`config.mk`:
```
export PLATFORM = asap7
export DESIGN_NAME = write_back_queue
export DESIGN_NICKNAME = d
export VERILOG_FILES = /design/src/rtl/wbq_pkg.sv /design/src/rtl/wbq_forward.sv /design/src/rtl/write_back_queue.sv
export SDC_FILE = /design/constraint.sdc
export NUM_CORES = 1
export LEC_CHECK = 0
export BUFFER_PORTS_ARGS = -buffer_cell BUFx2_ASAP7_75t_R
export CORE_MARGIN = 1
export CORE_UTILIZATION = 61
export CORNER = WC
export DETAILED_ROUTE_END_ITERATION = 8
export GPL_TIMING_DRIVEN = 0
export PLACE_DENSITY_LB_ADDON = 0.3
export SYNTH_ARGS = -nofsm -noshare
export SYNTH_HDL_FRONTEND = slang
export SYNTH_SLANG_ARGS = --single-unit
```
`constraint.sdc`:
```
# times in ps, capacitances in fF
create_clock -name CLK -period 678 [get_ports CLK]
set_input_delay 33.9 -clock CLK [delete_from_list [all_inputs] [get_ports CLK]]
set_output_delay 33.9 -clock CLK [all_outputs]
set_load 1 [all_outputs]
```
`src/rtl/wbq_pkg.sv`:
```
// Shared definitions for the write-back queue.
//   WBQ_DEPTH / WBQ_DATA_W / WBQ_ADDR_W : default queue geometry
//   ZERO_REG                            : architectural zero register index; writes
//                                         to it are dropped and it never forwards
//   wbq_cnt_w()                         : width of an occupancy counter for a depth
package wbq_pkg;

  localparam int unsigned WBQ_DEPTH  = 4;
  localparam int unsigned WBQ_DATA_W = 32;
  localparam int unsigned WBQ_ADDR_W = 5;
  localparam int unsigned ZERO_REG   = 0;

  // The counter must hold the value DEPTH itself, hence one bit more than the pointers.
  function automatic int unsigned wbq_cnt_w(input int unsigned depth);
    return $clog2(depth) + 1;
  endfunction

endpackage

```
`src/rtl/wbq_forward.sv`:
```
// Youngest-match forwarding search over the pending-write entries.
//   en_i          : lookup enable (low forces a miss)
//   lookup_reg_i  : register index being looked up
//   entry_reg_i   : entry register indices, element 0 = oldest, N-1 = youngest
//   entry_data_i  : entry data, same ordering
//   entry_vld_i   : entry occupied flags, same ordering
//   hit_o         : an occupied entry matches a non-zero lookup index
//   data_o        : data of the youngest matching entry, 0 on a miss
module wbq_forward
  import wbq_pkg::*;
#(
  parameter int unsigned N      = WBQ_DEPTH,
  parameter int unsigned DATA_W = WBQ_DATA_W,
  parameter int unsigned ADDR_W = WBQ_ADDR_W
) (
  input  logic                          en_i,
  input  logic [ADDR_W-1:0]             lookup_reg_i,
  input  logic [N-1:0][ADDR_W-1:0]      entry_reg_i,
  input  logic [N-1:0][DATA_W-1:0]      entry_data_i,
  input  logic [N-1:0]                  entry_vld_i,
  output logic                          hit_o,
  output logic [DATA_W-1:0]             data_o
);

  // Scanning oldest to youngest and letting each later match overwrite the
  // result gives the youngest match priority.
  always_comb begin
    hit_o  = 1'b0;
    data_o = '0;
    if (en_i && (lookup_reg_i != ADDR_W'(ZERO_REG))) begin
      for (int k = 0; k < int'(N); k++) begin
        if (entry_vld_i[k] && (entry_reg_i[k] == lookup_reg_i)) begin
          hit_o  = 1'b1;
          data_o = entry_data_i[k];
        end
      end
    end
  end

endmodule

```
`src/rtl/write_back_queue.sv`:
```
// Write-back queue: buffers register-file writes in FIFO order, drains one per
// cycle into the register-file write port, and forwards the newest pending value
// for two lookup indices.
//   CLK, Reset              : clock, synchronous active-high reset
//   InValid/InReady         : request handshake; InReg/InData carry the request
//   WbStall                 : write port busy, head is held
//   RegWre/WriteReg/WriteData : register-file write of the head entry
//   LookupReg1/2            : forwarding lookup indices
//   Hit1/2, FwdData1/2      : forwarding results
//   Count                   : number of occupied entries
//
// Handshake: a request transfers on the rising edge where InValid && InReady.
// InReady depends only on registered occupancy and Reset, never on InValid.
// Accepted requests targeting the zero register are consumed but not stored.
// The head is written (and popped) on the edge where RegWre is high.
module write_back_queue
  import wbq_pkg::*;
#(
  parameter  int unsigned DEPTH  = WBQ_DEPTH,
  parameter  int unsigned DATA_W = WBQ_DATA_W,
  parameter  int unsigned ADDR_W = WBQ_ADDR_W,
  localparam int unsigned PTR_W  = $clog2(DEPTH),
  localparam int unsigned CNT_W  = wbq_cnt_w(DEPTH)
) (
  input  logic              CLK,
  input  logic              Reset,
  input  logic              InValid,
  output logic              InReady,
  input  logic [ADDR_W-1:0] InReg,
  input  logic [DATA_W-1:0] InData,
  input  logic              WbStall,
  output logic              RegWre,
  output logic [ADDR_W-1:0] WriteReg,
  output logic [DATA_W-1:0] WriteData,
  input  logic [ADDR_W-1:0] LookupReg1,
  input  logic [ADDR_W-1:0] LookupReg2,
  output logic              Hit1,
  output logic              Hit2,
  output logic [DATA_W-1:0] FwdData1,
  output logic [DATA_W-1:0] FwdData2,
  output logic [CNT_W-1:0]  Count
);

  // Entry storage is deliberately not reset; occupancy alone decides visibility.
  logic [ADDR_W-1:0] reg_mem_q  [DEPTH];
  logic [DATA_W-1:0] data_mem_q [DEPTH];

  logic [PTR_W-1:0] rd_ptr_q, rd_ptr_d;
  logic [PTR_W-1:0] wr_ptr_q, wr_ptr_d;
  logic [CNT_W-1:0] count_q,  count_d;

  logic push;
  logic pop;

  assign InReady   = (count_q < CNT_W'(DEPTH)) && !Reset;
  assign push      = InValid && InReady && (InReg != ADDR_W'(ZERO_REG));
  assign RegWre    = (count_q != '0) && !WbStall && !Reset;
  assign pop       = RegWre;
  assign WriteReg  = reg_mem_q[rd_ptr_q];
  assign WriteData = data_mem_q[rd_ptr_q];
  assign Count     = count_q;

  // Pointers are exactly PTR_W bits wide, so DEPTH being a power of two makes
  // the natural overflow the modulo-DEPTH wrap.
  always_comb begin
    rd_ptr_d = rd_ptr_q;
    wr_ptr_d = wr_ptr_q;
    count_d  = count_q;
    if (pop)  rd_ptr_d = rd_ptr_q + PTR_W'(1);
    if (push) wr_ptr_d = wr_ptr_q + PTR_W'(1);
    case ({push, pop})
      2'b10:   count_d = count_q + CNT_W'(1);
      2'b01:   count_d = count_q - CNT_W'(1);
      default: count_d = count_q;
    endcase
  end

  always_ff @(posedge CLK) begin
    if (Reset) begin
      rd_ptr_q <= '0;
      wr_ptr_q <= '0;
      count_q  <= '0;
    end else begin
      rd_ptr_q <= rd_ptr_d;
      wr_ptr_q <= wr_ptr_d;
      count_q  <= count_d;
    end
  end

  // push is already false while Reset is high (InReady is gated).
  always_ff @(posedge CLK) begin
    if (push) begin
      reg_mem_q[wr_ptr_q]  <= InReg;
      data_mem_q[wr_ptr_q] <= InData;
    end
  end

  // Present the entries in age order (head first) so the search can use
  // position as age. The head stays occupied until the pop edge, so it is
  // still visible during its own write cycle; a request being accepted now is
  // not yet counted and so is not visible.
  logic [DEPTH-1:0][ADDR_W-1:0] ord_reg;
  logic [DEPTH-1:0][DATA_W-1:0] ord_data;
  logic [DEPTH-1:0]             ord_vld;

  always_comb begin
    for (int k = 0; k < int'(DEPTH); k++) begin
      ord_reg[k]  = reg_mem_q[rd_ptr_q + PTR_W'(k)];
      ord_data[k] = data_mem_q[rd_ptr_q + PTR_W'(k)];
      ord_vld[k]  = (CNT_W'(k) < count_q);
    end
  end

  wbq_forward #(
    .N      (DEPTH),
    .DATA_W (DATA_W),
    .ADDR_W (ADDR_W)
  ) u_fwd1 (
    .en_i         (!Reset),
    .lookup_reg_i (LookupReg1),
    .entry_reg_i  (ord_reg),
    .entry_data_i (ord_data),
    .entry_vld_i  (ord_vld),
    .hit_o        (Hit1),
    .data_o       (FwdData1)
  );

  wbq_forward #(
    .N      (DEPTH),
    .DATA_W (DATA_W),
    .ADDR_W (ADDR_W)
  ) u_fwd2 (
    .en_i         (!Reset),
    .lookup_reg_i (LookupReg2),
    .entry_reg_i  (ord_reg),
    .entry_data_i (ord_data),
    .entry_vld_i  (ord_vld),
    .hit_o        (Hit2),
    .data_o       (FwdData2)
  );

endmodule

```
[Yosys cells after proc, flatten, opt, wreduce, memory -nomap -nowiden]
Memories as Yosys holds them, arrays and structs flattened. A register that Yosys moved wholly into a read port is not among the register bits.
Index checks and enable logic that the tools add are counted.
Word-level totals
  register bits after elaboration: 7
  RAM bits: 148
  input bits: 51
  output and inout port bits: 108
  logic and storage cells: 75
  memories: 2
Memory list
  data_mem_q: depth 4, width 32, rd ports 4, clocked after memory_dff 1, wr ports 1, line write_back_queue.sv:46  | logic [DATA_W-1:0] data_mem_q [DEPTH];
  reg_mem_q: depth 4, width 5, rd ports 4, clocked after memory_dff 1, wr ports 1, line write_back_queue.sv:45  | logic [ADDR_W-1:0] reg_mem_q [DEPTH];
Operators by class
  add/subtract/negate cells: 6
  order comparisons: 5
  eq/ne operators: 10
  multiplexer cells: 27
  reduce and logical (&&, ||, !) cells: 22
Operator list (number)
  $mux 32: 10
  $eq 5x5->1: 8
  $logic_and 1x1->1: 15
  $reduce_bool 5->1: 3
  $mux 1: 12
  $mux 2: 4
  $lt 1x3->1 const A: 2
  $lt 2x3->1 const A: 2
  $pmux 3 s2: 1
  $add 2x1->2 const B: 2
  $add 2x2->2 const B: 2
  $add 3x1->3 const B: 1
  $lt 3x3->1 const B: 1
  $reduce_bool 3->1: 1
  $sub 3x1->3 const B: 1
  $eq 2x1->1 const B: 1
  $eq 2x2->1 const B: 1
  $logic_not 1->1: 2
  $reduce_bool 2->1: 1

[Logic depth before layout (Yosys ltp)]
Gate-level depths: netlist of run 1.
An unclocked memory read counts as a cell.
  depth in word-level cells: 8
  gate-level depth with buffers: 13
  mapped depth without buffers: 8

[Cells and area by module]
A second synthesis of run 1 with hierarchy kept.
Second synthesis, totals
  cell total of the unflattened synthesis: 1787
  area total of the unflattened synthesis: 198.871 sq um
By module, submodules not included
  write_back_queue: times used 1, cells an instance 1393, area an instance 155.510 sq um, seq. area each 45.781 sq um
  wbq_forward: times used 2, cells an instance 197, area an instance 21.680 sq um, seq. area each 0.000 sq um

[Worst setup path before layout of run 1]
No wires, ideal clock.
  kind: flip-flop to output port
  start: reg rd_ptr_q[1]
  end: out FwdData2[0]
  arrival: 584.4 ps
  required time: 644.1 ps
  setup slack: 59.7 ps
  cell stages (with the launch flop): 12
  path buffers: 3
  cell sequence: DFFHQNx1 INVx1 BUFx3 OA211x2 OR2x2 XNOR2x2 AND4x2 NAND2x1 BUFx2 OA211x2 AO32x1 BUFx2
On the way
  cells in the longest elaborated chain, start to end: 8
  elaborated cells on any way between the ends: 15
  classes of those cells: add/sub (3); eq/ne (3); mux (4); reduce/logical (3); memory (2)
RTL lines
  start, declared: line write_back_queue.sv:48  | logic [PTR_W-1:0] rd_ptr_q, rd_ptr_d;
  start signal, assigned: line write_back_queue.sv:84  | rd_ptr_q <= rd_ptr_d;
  $add 2x1->2: line write_back_queue.sv:108, write_back_queue.sv:109
  $mem_v2 4x5
  $eq 5x5->1: line wbq_forward.sv:32  | if (entry_vld_i[k] && (entry_reg_i[k] == lookup_reg_i)) begin
  $logic_and 1x1->1: line wbq_forward.sv:32
  $mux 32 (2 in series): line wbq_forward.sv:32
  $mux 32 *: line wbq_forward.sv:32
  $mux 32 *: line wbq_forward.sv:30  | if (en_i && (lookup_reg_i != ADDR_W'(ZERO_REG))) begin
  end, declared: line write_back_queue.sv:40  | output logic [DATA_W-1:0] FwdData2,
Mark *: on every way between the ends. The rest lies on a longest branch, timed or not.

[Worst setup path in the final report of run 1]
  start: reg rd_ptr_q[0]
  end: out FwdData2[27]
The elaborated chain is that of the path after synthesis.

==> results of run 1 <==
## per-layer routing
layer / vias to the layer above / GRT usage (%) / routed length [µm]
M1: 7374 / - / -
M2: 10800 / 42.9 / 2090
M7: - / 0 / 1
M6: 2 / 0 / 12
M3: 2525 / 37.3 / 3180
M5: 18 / 3.84 / 212
M4: 272 / 9.21 / 1420
## per-stage QoR
step           util (%)  worst slack [ps]  std cells  hold WS (ps)  setup TNS (ps)
2_1_floorplan         -              59.7       1928          25.2               0
3_3_place_gp       65.9             -41.9       2212          65.3           -1886
3_5_place_dp       65.9             -41.5       2212          65.4           -1937
4_1_cts            72.3              -112       2417          2.69           -6214
5_1_grt            73.2              -137       2425          13.6           -8107
6_report           73.2              -127       2425          13.8           -7329
## cell usage after synthesis (26+ instances only)
library cell,number
AO21x1,389
NOR2x1,223
BUFx2,208
OA211x2,191
NAND2x1,170
DFFHQNx1,157
INVx1,142
OA21x2,130
OR2x2,35
AND4x1,32
OR3x1,28
AO221x1,26
BUFx3,26
## cell families (layout without fill, tap and decap cells)
kind of cell / Yosys count / in the layout
DFF: 157 / 157
xor gates and xnor gates: 32 / 32
AOI/OAI and AO/OA: 812 / 812
buffers and inverters: 388 / 749
and+or+nand+nor: 539 / 539
## power groups by stage
stage / logic (W) / clock network, W / registers [W]
after global placement: 0.000581 / 0 / 0.000420
final: 0.000651 / 0.000200 / 0.000418
after floorplan: 0.000490 / 0 / 0.000402
after CTS: 0.000626 / 0.000199 / 0.000414
after detailed placement: 0.000590 / 0 / 0.000421
after global routing: 0.000668 / 0.000205 / 0.000420
## final timing paths
check                              startpoint                          end  slack, ps  depth (start not counted)
setup / recovery     rd_ptr_q[0]$_SDFFE_PP0P_                 FwdData2[27]       -127                         13
setup reg to reg        Count[2]$_SDFFE_PP0P_  data_mem_q[0][12]$_DFFE_PP_        110                         10
hold / removal                          Reset     wr_ptr_q[1]$_SDFFE_PP0P_         14                          6
hold reg to reg   data_mem_q[0][16]$_DFFE_PP_  data_mem_q[0][16]$_DFFE_PP_        107                          2
## state kept, by name, indices dropped and copies added (netlist names), named ones only
register / count
data_mem_q: 128
reg_mem_q: 20
Count: 3
rd_ptr_q: 2
wr_ptr_q: 2
## what timing repair did
item                                    4_1_cts  5_1_grt
endpoints found under the setup margin       66       66
pin swaps                                     9       41
gates cloned                                  2        4
hold buffers                                152        1
gates resized for setup                      96       71
endpoints found under the hold margin       155        1
setup buffers                                22        3
## area by class of cell
cell class,instances,share of cell area [%]
plain buffers,243,8.55
clock buffers,20,1.65
clock inverters,11,0.893
inverters,143,2.53
multi-input cells,1383,55.5
flip-flops and latches,157,18.4
well taps,136,1.60
repair buffers,332,10.8
## critical path: stages (launching register included)
cell and delay [ps]:
DFFHQNx1 82, BUFx6f 41, BUFx12f 35, BUFx12f 30, OA211x2 60, OR3x1 49, AO21x1 37, OR3x2 67
BUFx6f 39, AND4x1 28, AO221x1 45, AO32x1 53, BUFx3 31, BUFx2 30
==> impl_results.md, run 1 <==
- All-Layer GR Usage: a little under a fifth
- RSZ-0062 raised after global routing: yes
- Area after DPL: ~220 µm²
- Critical path type: reg2out
- Total CTS buffers: 17
- Distinct cells, synth: 41
- Diode count: 0
- CTS Root Cell: BUFx4
- Die width: just over 20 µm
- Post-synth top area cell: DFFHQNx1
- Flop pwr share: around a third
- CTS tree: built
- Hold Path Class: in2reg
- Synth top area cells: DFFHQNx1, AO21x1, OA211x2, NOR2x1, BUFx2
- Routed len/inst: 2.85 µm
- Adder-cell area share of the yosys netlist: 0%
- Post-layout minimum cycle time: 805 ps
- Die height: just over 20 µm
- Hold Fails Final Rpt: 0
- Status: finished, violations left
- Clock power frac: 15.8%
- Largest family of logic cells by synthesized area: compound AO/OA/AOI/OAI gates
- FF+latch count, synth: approximately 160
- Core ar.: 339 µm²
- Crit Path Max Fanout: 10
- Final Power: approximately 0.0013 W
- Fraction of layout cells with a size suffix above 1: 44.7%
- Setup crit end kind: output pin
- Switch share: about 39%
- Final Cycle Share: 119%
- Most frequent cells in the layout: BUFx2, AO21x1, NOR2x1, OA211x2, NAND2x1
- Setup ws final: -127 ps
- First-pass GRT wire length: between 9 and 10 mm
- Int Power: 0.000775 W
- FFs w/ async S/R, synth: 0%
- Fill cell count: between 1500 and 2000
- Slew HR: about three fifths
- Largest net degree at the start of global routing: 17
- Slew Limit Fails: 0
- Top-area cell type share of the netlist area: 21.9%
- Post-Syn Nets: around 2000
- # setup viols final: 66
- Initial DRT Pass Iterations: 4
- Vias in the first global route: roughly 18000
- Clk slew on worst S/H paths: roughly 27 ps
- Syn avg cell area: between 0.1 and 0.15 µm²
- Worst Clk Skew: about 16 ps
- Failing checks: negative setup slack
- CP Data Required Time: about 640 ps
- Die Outline Area: between 400 and 500 µm²
- LEAKAGE: around 3600 nW
- Worst vdd ir: around 1.9 mV
- Placement Rows: slightly below 70
- Sw Pwr: about 0.00049 W
- Syn Inst Count: 1928
- Worst-margin pin slew: approximately 120 ps
- Layout area overhead: 18.9%
- Residual DRC: 0
- Syn Std Cell Area: 209 µm²
- Grt ovf: 0
- # nets final: 2328
- Placed wire-length estimate: about 5.2 mm
- F_max: 1240 MHz
- Number of warnings issued by yosys: 1
- Via count: 20900
- Endpoint arrival time on the critical path: just under 800 ps
- GPL Wtd Cong: 0.684
- Logic pwr share: between 50 and 60%
- Compound-Gate Fraction of Synth Area: roughly two fifths
- XOR/XNOR Fraction of Synth Area: 2.48%
- Initial Utilization: between 60% and 70%
- Via/cell ratio: 8.64
- Startpoint Class: flop
- Clock sink count: between 150 and 200
- Post-DRT Antenna Nets: 0
- Final WL: 6.92 mm
- Final instance area: 248 µm²
- MaxCap Viol Count: 0
- Simple-Gate Fraction of Synth Area: between 20 and 25%
- I/O Pins: around 160
- Seq/Total Area, Yosys: 21.9%
- H-tree depth: 4
- Iter 0 DRT Violations: 586
- Post-synth top flop: DFFHQNx1
- Multi-input logic area: 138 µm²
- Register Area: between 40 and 50 µm²
- Most common library cell in the layout ignoring fill and taps: BUFx2
- PD cells: between 5000 and 6000 mW/mm²
- Port Buffers: around 150
- Clock buffer depth: 2
- Worst skew pair latency: 135 ps
No activity file was read; power rests on OpenSTA's default activity.
==> inputs of run 2 (changes only) <==
SYNTH_HIERARCHICAL = 1   (was not set)
SYNTH_MINIMUM_KEEP_SIZE = 0   (was not set)
==> impl_results.md, run 2 <==
- Syn Inst Count: 1787 (was 1928)
- Startpoint Class: flop (unchanged)
- Total CTS buffers: 17 (unchanged)
- H-tree depth: 4 (unchanged)
- Clk slew on worst S/H paths: 26 ps (was 27 ps)
- DR WL M4: 1.13 mm (was 1.42 mm)
- Number of warnings issued by yosys: 34 (was 1)
- Routed len/inst: 2.75 µm (was 2.85 µm)
- Synth top area cells: DFFHQNx1, AO21x1, NOR2x1, OA211x2, NAND2x1 (was DFFHQNx1, AO21x1, OA211x2, NOR2x1, BUFx2)
- Endpoint arrival time on the critical path: 820 ps (was 772 ps)
- CTS tree: built (unchanged)
- Iter 0 DRT Violations: 511 (was 586)
- Setup ws final: -176 ps (was -127 ps)
- LEAKAGE: 3510 nW (was 3580 nW)
- Non-Filler Instances: 2246 (was 2425)
- GPL Wtd Cong: 0.631 (was 0.684)
- Post-Syn Nets: 1838 (was 1979)
- Top-area cell type share of the netlist area: 23.0% (was 21.9%)
- Final Cycle Share: 126% (was 119%)
- Slowest cell on the critical path: DFFHQNx1 (unchanged)
- Most frequent cells in the layout: BUFx2, AO21x1, NOR2x1, DFFHQNx1, NAND2x1 (was BUFx2, AO21x1, NOR2x1, OA211x2, NAND2x1)
- Slew HR: 63.2% (was 61.9%)
- Fraction of layout cells with a size suffix above 1: 44.9% (was 44.7%)
- Worst skew pair latency: 134 ps (was 135 ps)
- Clock buffer depth: 2 (unchanged)
- Placed insts: 2075 (was 2212)
- Worst-margin pin slew: 118 ps (was 122 ps)
- Placement Rows: 66 (was 68)
- Residual DRC: 0 (unchanged)
- Final instance area: 235 µm² (was 248 µm²)
- CP Data Required Time: 644 ps (about the same)
- Worst Clk Skew: 12.7 ps (was 15.7 ps)
- Post-synth top flop: DFFHQNx1 (unchanged)
- Worst vdd ir: 2.29 mV (was 1.94 mV)
- Status: finished, violations left (unchanged)
- Slew Limit Fails: 0 (unchanged)
- Fin util: 73.3% (was 73.2%)
- FF+latch count, synth: 157 (unchanged)
- WL M3: 3.01 mm (was 3.18 mm)
- Crit path cell chain: BUFx6f > BUFx12f > BUFx6f > OA21x2 > AO21x1 > XOR2x2 > OR4x1 > OA211x2 > BUFx6f > AO221x1 > AO32x1 > BUFx3 > BUFx6f (was BUFx6f > BUFx12f > BUFx12f > OA211x2 > OR3x1 > AO21x1 > OR3x2 > BUFx6f > AND4x1 > AO221x1 > AO32x1 > BUFx3 > BUFx2)
- Most common library cell in the layout ignoring fill and taps: BUFx2 (unchanged)
- Core ar.: 320 µm² (was 339 µm²)
- Syn Std Cell Area: 199 µm² (was 209 µm²)
- Port Buffers: 156 (was 148)
- Initial DRT Pass Iterations: 7 (was 4)
- Vias in the first global route: 16800 (was 17700)
- Critical Path Max Stage Delay: 87 ps (was 82 ps)
- I/O Pins: 159 (unchanged)
- Routed length on M2: 1.79 mm (was 2.09 mm)
- RSZ-0062 raised after global routing: yes (unchanged)
- Seq/Total Area, Yosys: 23.0% (was 21.9%)
- Diode count: 0 (unchanged)
- Syn avg cell area: 0.111 µm² (was 0.108 µm²)
- Cell with the most instances after synthesis: AO21x1 (unchanged)
- Post-synth top area cell: DFFHQNx1 (unchanged)
- Failing checks: negative setup slack (unchanged)
- PD cells: 5120 mW/mm² (about the same)
- All-Layer GR Usage: 17.9% (was 19.1%)
- Worst Hold Margin: 5.53 ps (was 13.8 ps)
- Layout area overhead: 18.0% (was 18.9%)
- Initial Utilization: 62.1% (was 61.5%)
- # setup viols final: 66 (unchanged)
- Critical path buffers and inverters: 6 (unchanged)
- Final WL: 6.18 mm (was 6.92 mm)
- Clock sink count: 157 (unchanged)
- Post-DRT Antenna Nets: 0 (unchanged)
- Worst path most repeated cell: BUFx6f
- Setup TNS: -10579 ps (was -7329 ps)
- FFs w/ async S/R, synth: 0% (unchanged)
- F_max: 1170 MHz (was 1240 MHz)
- Grt ovf: 0 (unchanged)
- Hold Fails Final Rpt: 0 (unchanged)
- Synth top cells by count: AO21x1, NOR2x1, DFFHQNx1 (was AO21x1, NOR2x1, BUFx2)
- Number of flip-flops in the largest register: 128 (unchanged)
- First-pass GRT wire length: 9.04 mm (was 9.88 mm)
- Die Outline Area: 402 µm² (was 420 µm²)
- CTS Root Cell: BUFx4 (unchanged)
- Largest net degree at the start of global routing: 17 (unchanged)
- Placed wire-length estimate: 4.22 mm (was 5.23 mm)
- Crit Path Max Fanout: 10 (unchanged)
- Die width: 20.1 µm (was 20.5 µm)
- # nets final: 2153 (was 2328)
- Post-layout minimum cycle time: 854 ps (was 805 ps)
- Hold Path Class: in2reg (unchanged)
- MaxCap Viol Count: 0 (unchanged)
- Setup crit end kind: output pin (unchanged)
- Area after DPL: 214 µm² (was 223 µm²)
- Die height: 20.1 µm (was 20.5 µm)
- Via count: 18900 (was 20900)
- Distinct cells, synth: 38 (was 41)
- Biggest register: data_mem_q (unchanged)
- Critical path type: reg2out (unchanged)
- Via/cell ratio: 8.43 (was 8.64)
- Crit-path leading delay family: compound AO/OA/AOI/OAI gates (was buffers and inverters)
==> run 2: changes by cell type after synthesis, sizes merged, moves of 15 or more <==
cell | previous run | this run
OA211 | 191 | 151
OR3 | 29 | 2
AO221 | 26 | 64
AOI211 | 15 | 0
OA21 | 130 | 46
OR2 | 35 | 66
AND4 | 34 | 8
NAND2 | 171 | 155
AO32 | 20 | 64
==> run 2: kinds of logic after synthesis <==
logic type | synth area share, %
compound gates | 37.3
xor+xnor | 3.00
buf+inv | 15.1
flops | 23.0
simple gates | 21.6
==> run 2: path summary, 6_finish.rpt <==
kind	startpoint	to	slack (ps)	cells past startpoint
max	rd_ptr_q[0]$_SDFFE_PP0P_	FwdData2[1]	-176	13
min	InReg[0]	reg_mem_q[0][0]$_DFFE_PP_	6	4
max reg2reg	Count[2]$_SDFFE_PP0P_	data_mem_q[3][26]$_DFFE_PP_	241	7
min reg2reg	data_mem_q[0][5]$_DFFE_PP_	data_mem_q[0][5]$_DFFE_PP_	106	2
==> run 2: cell type report <==
| cell class | instances | area [µm²] |
|---|---|---|
| plain buffers | 224 | 23.2 |
| clock buffers | 24 | 4.64 |
| clock inverters | 7 | 0.598 |
| fillers | 1676 | 85.7 |
| inverters | 138 | 6.08 |
| multi-input cells | 1234 | 123 |
| flip-flops and latches | 157 | 45.8 |
| well taps | 132 | 3.85 |
| repair buffers | 330 | 27.1 |
==> run 2: tightest hold or removal path, delay by kind of cell <==
family / cells / cell delay [ps]
buffers and inverters: 3 / 92
AO/OA/AOI/OAI: 1 / 34
==> run 2: stage by stage <==
| stage | power, W | worst slack, ps |
|---|---|---|
| 3_5_place_dp | 0.000951 | -119 |
| 4_1_cts | 0.00118 | -163 |
| 6_report | 0.00120 | -176 |
| 2_1_floorplan | 0.000855 | 6.08 |
| 3_3_place_gp | 0.000941 | -119 |
| 5_1_grt | 0.00123 | -186 |
==> run 2: power breakdown <==
| part | total (W) | internal [W] | switching (W) |
|---|---|---|---|
| registers | 0.000394 | 0.000317 | 0.0000765 |
| logic | 0.000605 | 0.000332 | 0.000270 |
| clock network | 0.000203 | 0.000115 | 0.0000875 |
| total | 0.00120 | 0.000764 | 0.000433 |
==> run 2: what timing repair did <==
item                                    in CTS  in global routing
gates resized for setup                    179                  8
setup buffers                               10                 10
hold buffers                               149                  1
endpoints found under the setup margin      66                 66
endpoints found under the hold margin      157                  1
cloned                                       3                  1
pin swaps                                   53                 47
==> run 2: layer usage <==
layer	part of all wire, %	track usage, %	up-vias
M5	4.0	4.58	12
M7	0	0	-
M6	0.15	0	0
M1	-	-	6783
M2	29	38.6	9724
M4	18	5.89	324
M3	49	37.7	2092
==> inputs of run 3 (changes only) <==
MAX_ROUTING_LAYER = M5   (was not set)
SYNTH_HIERARCHICAL = not set   (was 1)
SYNTH_MINIMUM_KEEP_SIZE = not set   (was 0)
==> impl_results.md, run 3 (synthesized netlist as in run 1, its figures left out) <==
- Status: finished, violations left (unchanged)
- Failing checks: negative setup slack (unchanged)
- Slew Limit Fails: 0 (unchanged)
- Non-Filler Instances: 2419 (was 2246)
- Routed length on M2: 2.09 mm (was 1.79 mm)
- Most frequent cells in the layout: BUFx2, AO21x1, NOR2x1, OA211x2, NAND2x1 (was BUFx2, AO21x1, NOR2x1, DFFHQNx1, NAND2x1)
- CTS tree: built (unchanged)
- Number of flip-flops in the largest register: 128 (unchanged)
- Grt ovf: 0 (unchanged)
- Initial DRT Pass Iterations: 4 (was 7)
- Clock buffer depth: 2 (unchanged)
- Hold Fails Final Rpt: 0 (unchanged)
- Worst vdd ir: 1.97 mV (was 2.29 mV)
- Layout area overhead: 18.9% (was 18.0%)
- I/O Pins: 159 (unchanged)
- Final instance area: 248 µm² (was 235 µm²)
- R2r setup slk: 115 ps (was 241 ps)
- Fraction of layout cells with a size suffix above 1: 44.7% (was 44.9%)
- GPL Wtd Cong: 0.790 (was 0.631)
- Startpoint Class: flop (unchanged)
- Setup crit end kind: output pin (unchanged)
- LEAKAGE: 3530 nW (was 3510 nW)
- # setup viols final: 66 (unchanged)
- Area after DPL: 223 µm² (was 214 µm²)
- Largest net degree at the start of global routing: 17 (unchanged)
- DR WL M4: 1.45 mm (was 1.13 mm)
- Final Cycle Share: 117% (was 126%)
- WL M3: 3.20 mm (was 3.01 mm)
- Critical path type: reg2out (unchanged)
- Routed len/inst: 2.87 µm (was 2.75 µm)
- Final WL: 6.95 mm (was 6.18 mm)
- Hold Path Class: in2reg (unchanged)
- Initial Utilization: 61.5% (was 62.1%)
- CTS Root Cell: BUFx4 (unchanged)
- Total CTS buffers: 17 (unchanged)
- Worst Hold Margin: 1.66 ps (was 5.53 ps)
- Die width: 20.5 µm (was 20.1 µm)
- Die Outline Area: 420 µm² (was 402 µm²)
- CP Data Required Time: 644 ps (about the same)
- Via count: 20800 (was 18900)
- H-tree depth: 4 (unchanged)
- Clock sink count: 157 (unchanged)
- All-Layer GR Usage: 24.8% (was 17.9%)
- Post-DRT Antenna Nets: 0 (unchanged)
- Biggest register: data_mem_q (unchanged)
- Placement Rows: 68 (was 66)
- Core ar.: 339 µm² (was 320 µm²)
- Worst skew pair latency: 129 ps (was 134 ps)
- Setup ws final: -115 ps (was -176 ps)
- Vias in the first global route: 17700 (was 16800)
- Crit Path Max Fanout: 7 (was 10)
- Placed insts: 2212 (was 2075)
- First-pass GRT wire length: 9.88 mm (was 9.04 mm)
- Via/cell ratio: 8.62 (was 8.43)
- Fin util: 73.2% (was 73.3%)
- F_max: 1260 MHz (was 1170 MHz)
- Iter 0 DRT Violations: 608 (was 511)
- Residual DRC: 0 (unchanged)
- PD cells: 5160 mW/mm² (was 5120 mW/mm²)
- Slew HR: 62.8% (was 63.2%)
- Endpoint arrival time on the critical path: 759 ps (was 820 ps)
- Most common library cell in the layout ignoring fill and taps: BUFx2 (unchanged)
- Post-layout minimum cycle time: 793 ps (was 854 ps)
- Die height: 20.5 µm (was 20.1 µm)
- Worst Clk Skew: 8.15 ps (was 12.7 ps)
- Highest Signal Layer: M5 (was M6)
- # nets final: 2322 (was 2153)
- MaxCap Viol Count: 0 (unchanged)
- Diode count: 0 (unchanged)
- Placed wire-length estimate: 5.23 mm (was 4.22 mm)
- Worst-margin pin slew: 119 ps (was 118 ps)
- RSZ-0062 raised after global routing: yes (unchanged)
- Clk slew on worst S/H paths: 26 ps (about the same)
- Port Buffers: 148 (was 156)
run 3: power by group:
group / internal [W] / leakage [nW] / total, W / switching, W
Combinational: 0.000349 / 2930 / 0.000661 / 0.000309
Clock: 0.000108 / 104 / 0.000201 / 0.0000926
Sequential: 0.000325 / 493 / 0.000419 / 0.0000940
Total: 0.000782 / 3530 / 0.00128 / 0.000496
run 3: final cells by class:
type | count | area [µm²]
Timing Repair Buffer | 352 | 28.5
Clock buffer | 20 | 4.08
Sequential cell | 157 | 45.8
Inverter | 143 | 6.31
Buffer | 217 | 19.0
Clock inverter | 11 | 2.22
Fill cell | 1693 | 91.0
Multi-Input combinational cell | 1383 | 138
Tap cell | 136 | 3.97
run 3: what timing repair did:
action	4_1_cts	5_1_grt
endpoints found under the setup margin	66	66
hold endpoints to repair	155	0
resized for setup	96	88
hold buffers	152	0
setup buffers	22	19
pin swaps	9	55
cloned	2	9
run 3: routing by layer:
metal  vias to the layer above  GRT usage (%)
M2                       10700           42.8
M1                        7361              -
M5                           0           3.42
M3                        2495           37.6
M4                         309           9.16
M6                           0              -
M7                           -              -
run 3: worst paths after layout:
check / from / end / cells after the start
max: rd_ptr_q[0]$_SDFFE_PP0P_ / FwdData2[12] / 14
max reg2reg: Count[2]$_SDFFE_PP0P_ / data_mem_q[0][12]$_DFFE_PP_ / 10
min: WbStall / flop / 4
min reg2reg: data_mem_q[0][16]$_DFFE_PP_ / data_mem_q[0][16]$_DFFE_PP_ / 2
run 3: worst max-delay path, cell delays in order (launching register included):
cell and delay, ps:
DFFHQNx1 81, BUFx6f 40, BUFx12f 35, BUFx6f 30
NOR2x1 18, AO21x1 37, AO21x1 40, XNOR2x2 46
AND4x2 77, NAND2x2 30, BUFx6f 34, BUFx6f 26
OA21x2 35, AO32x1 52, BUFx2 35
run 3: stage by stage:
step / setup TNS, ps / total power, W / setup slack (ps)
final: -6827 / 0.00128 / -115
after global placement: -1891 / 0.00100 / -42.0
after global routing: -7536 / 0.00130 / -125
after CTS: -6226 / 0.00124 / -112
after floorplan: 0 / 0.000892 / 59.7
after detailed placement: -1942 / 0.00101 / -41.6
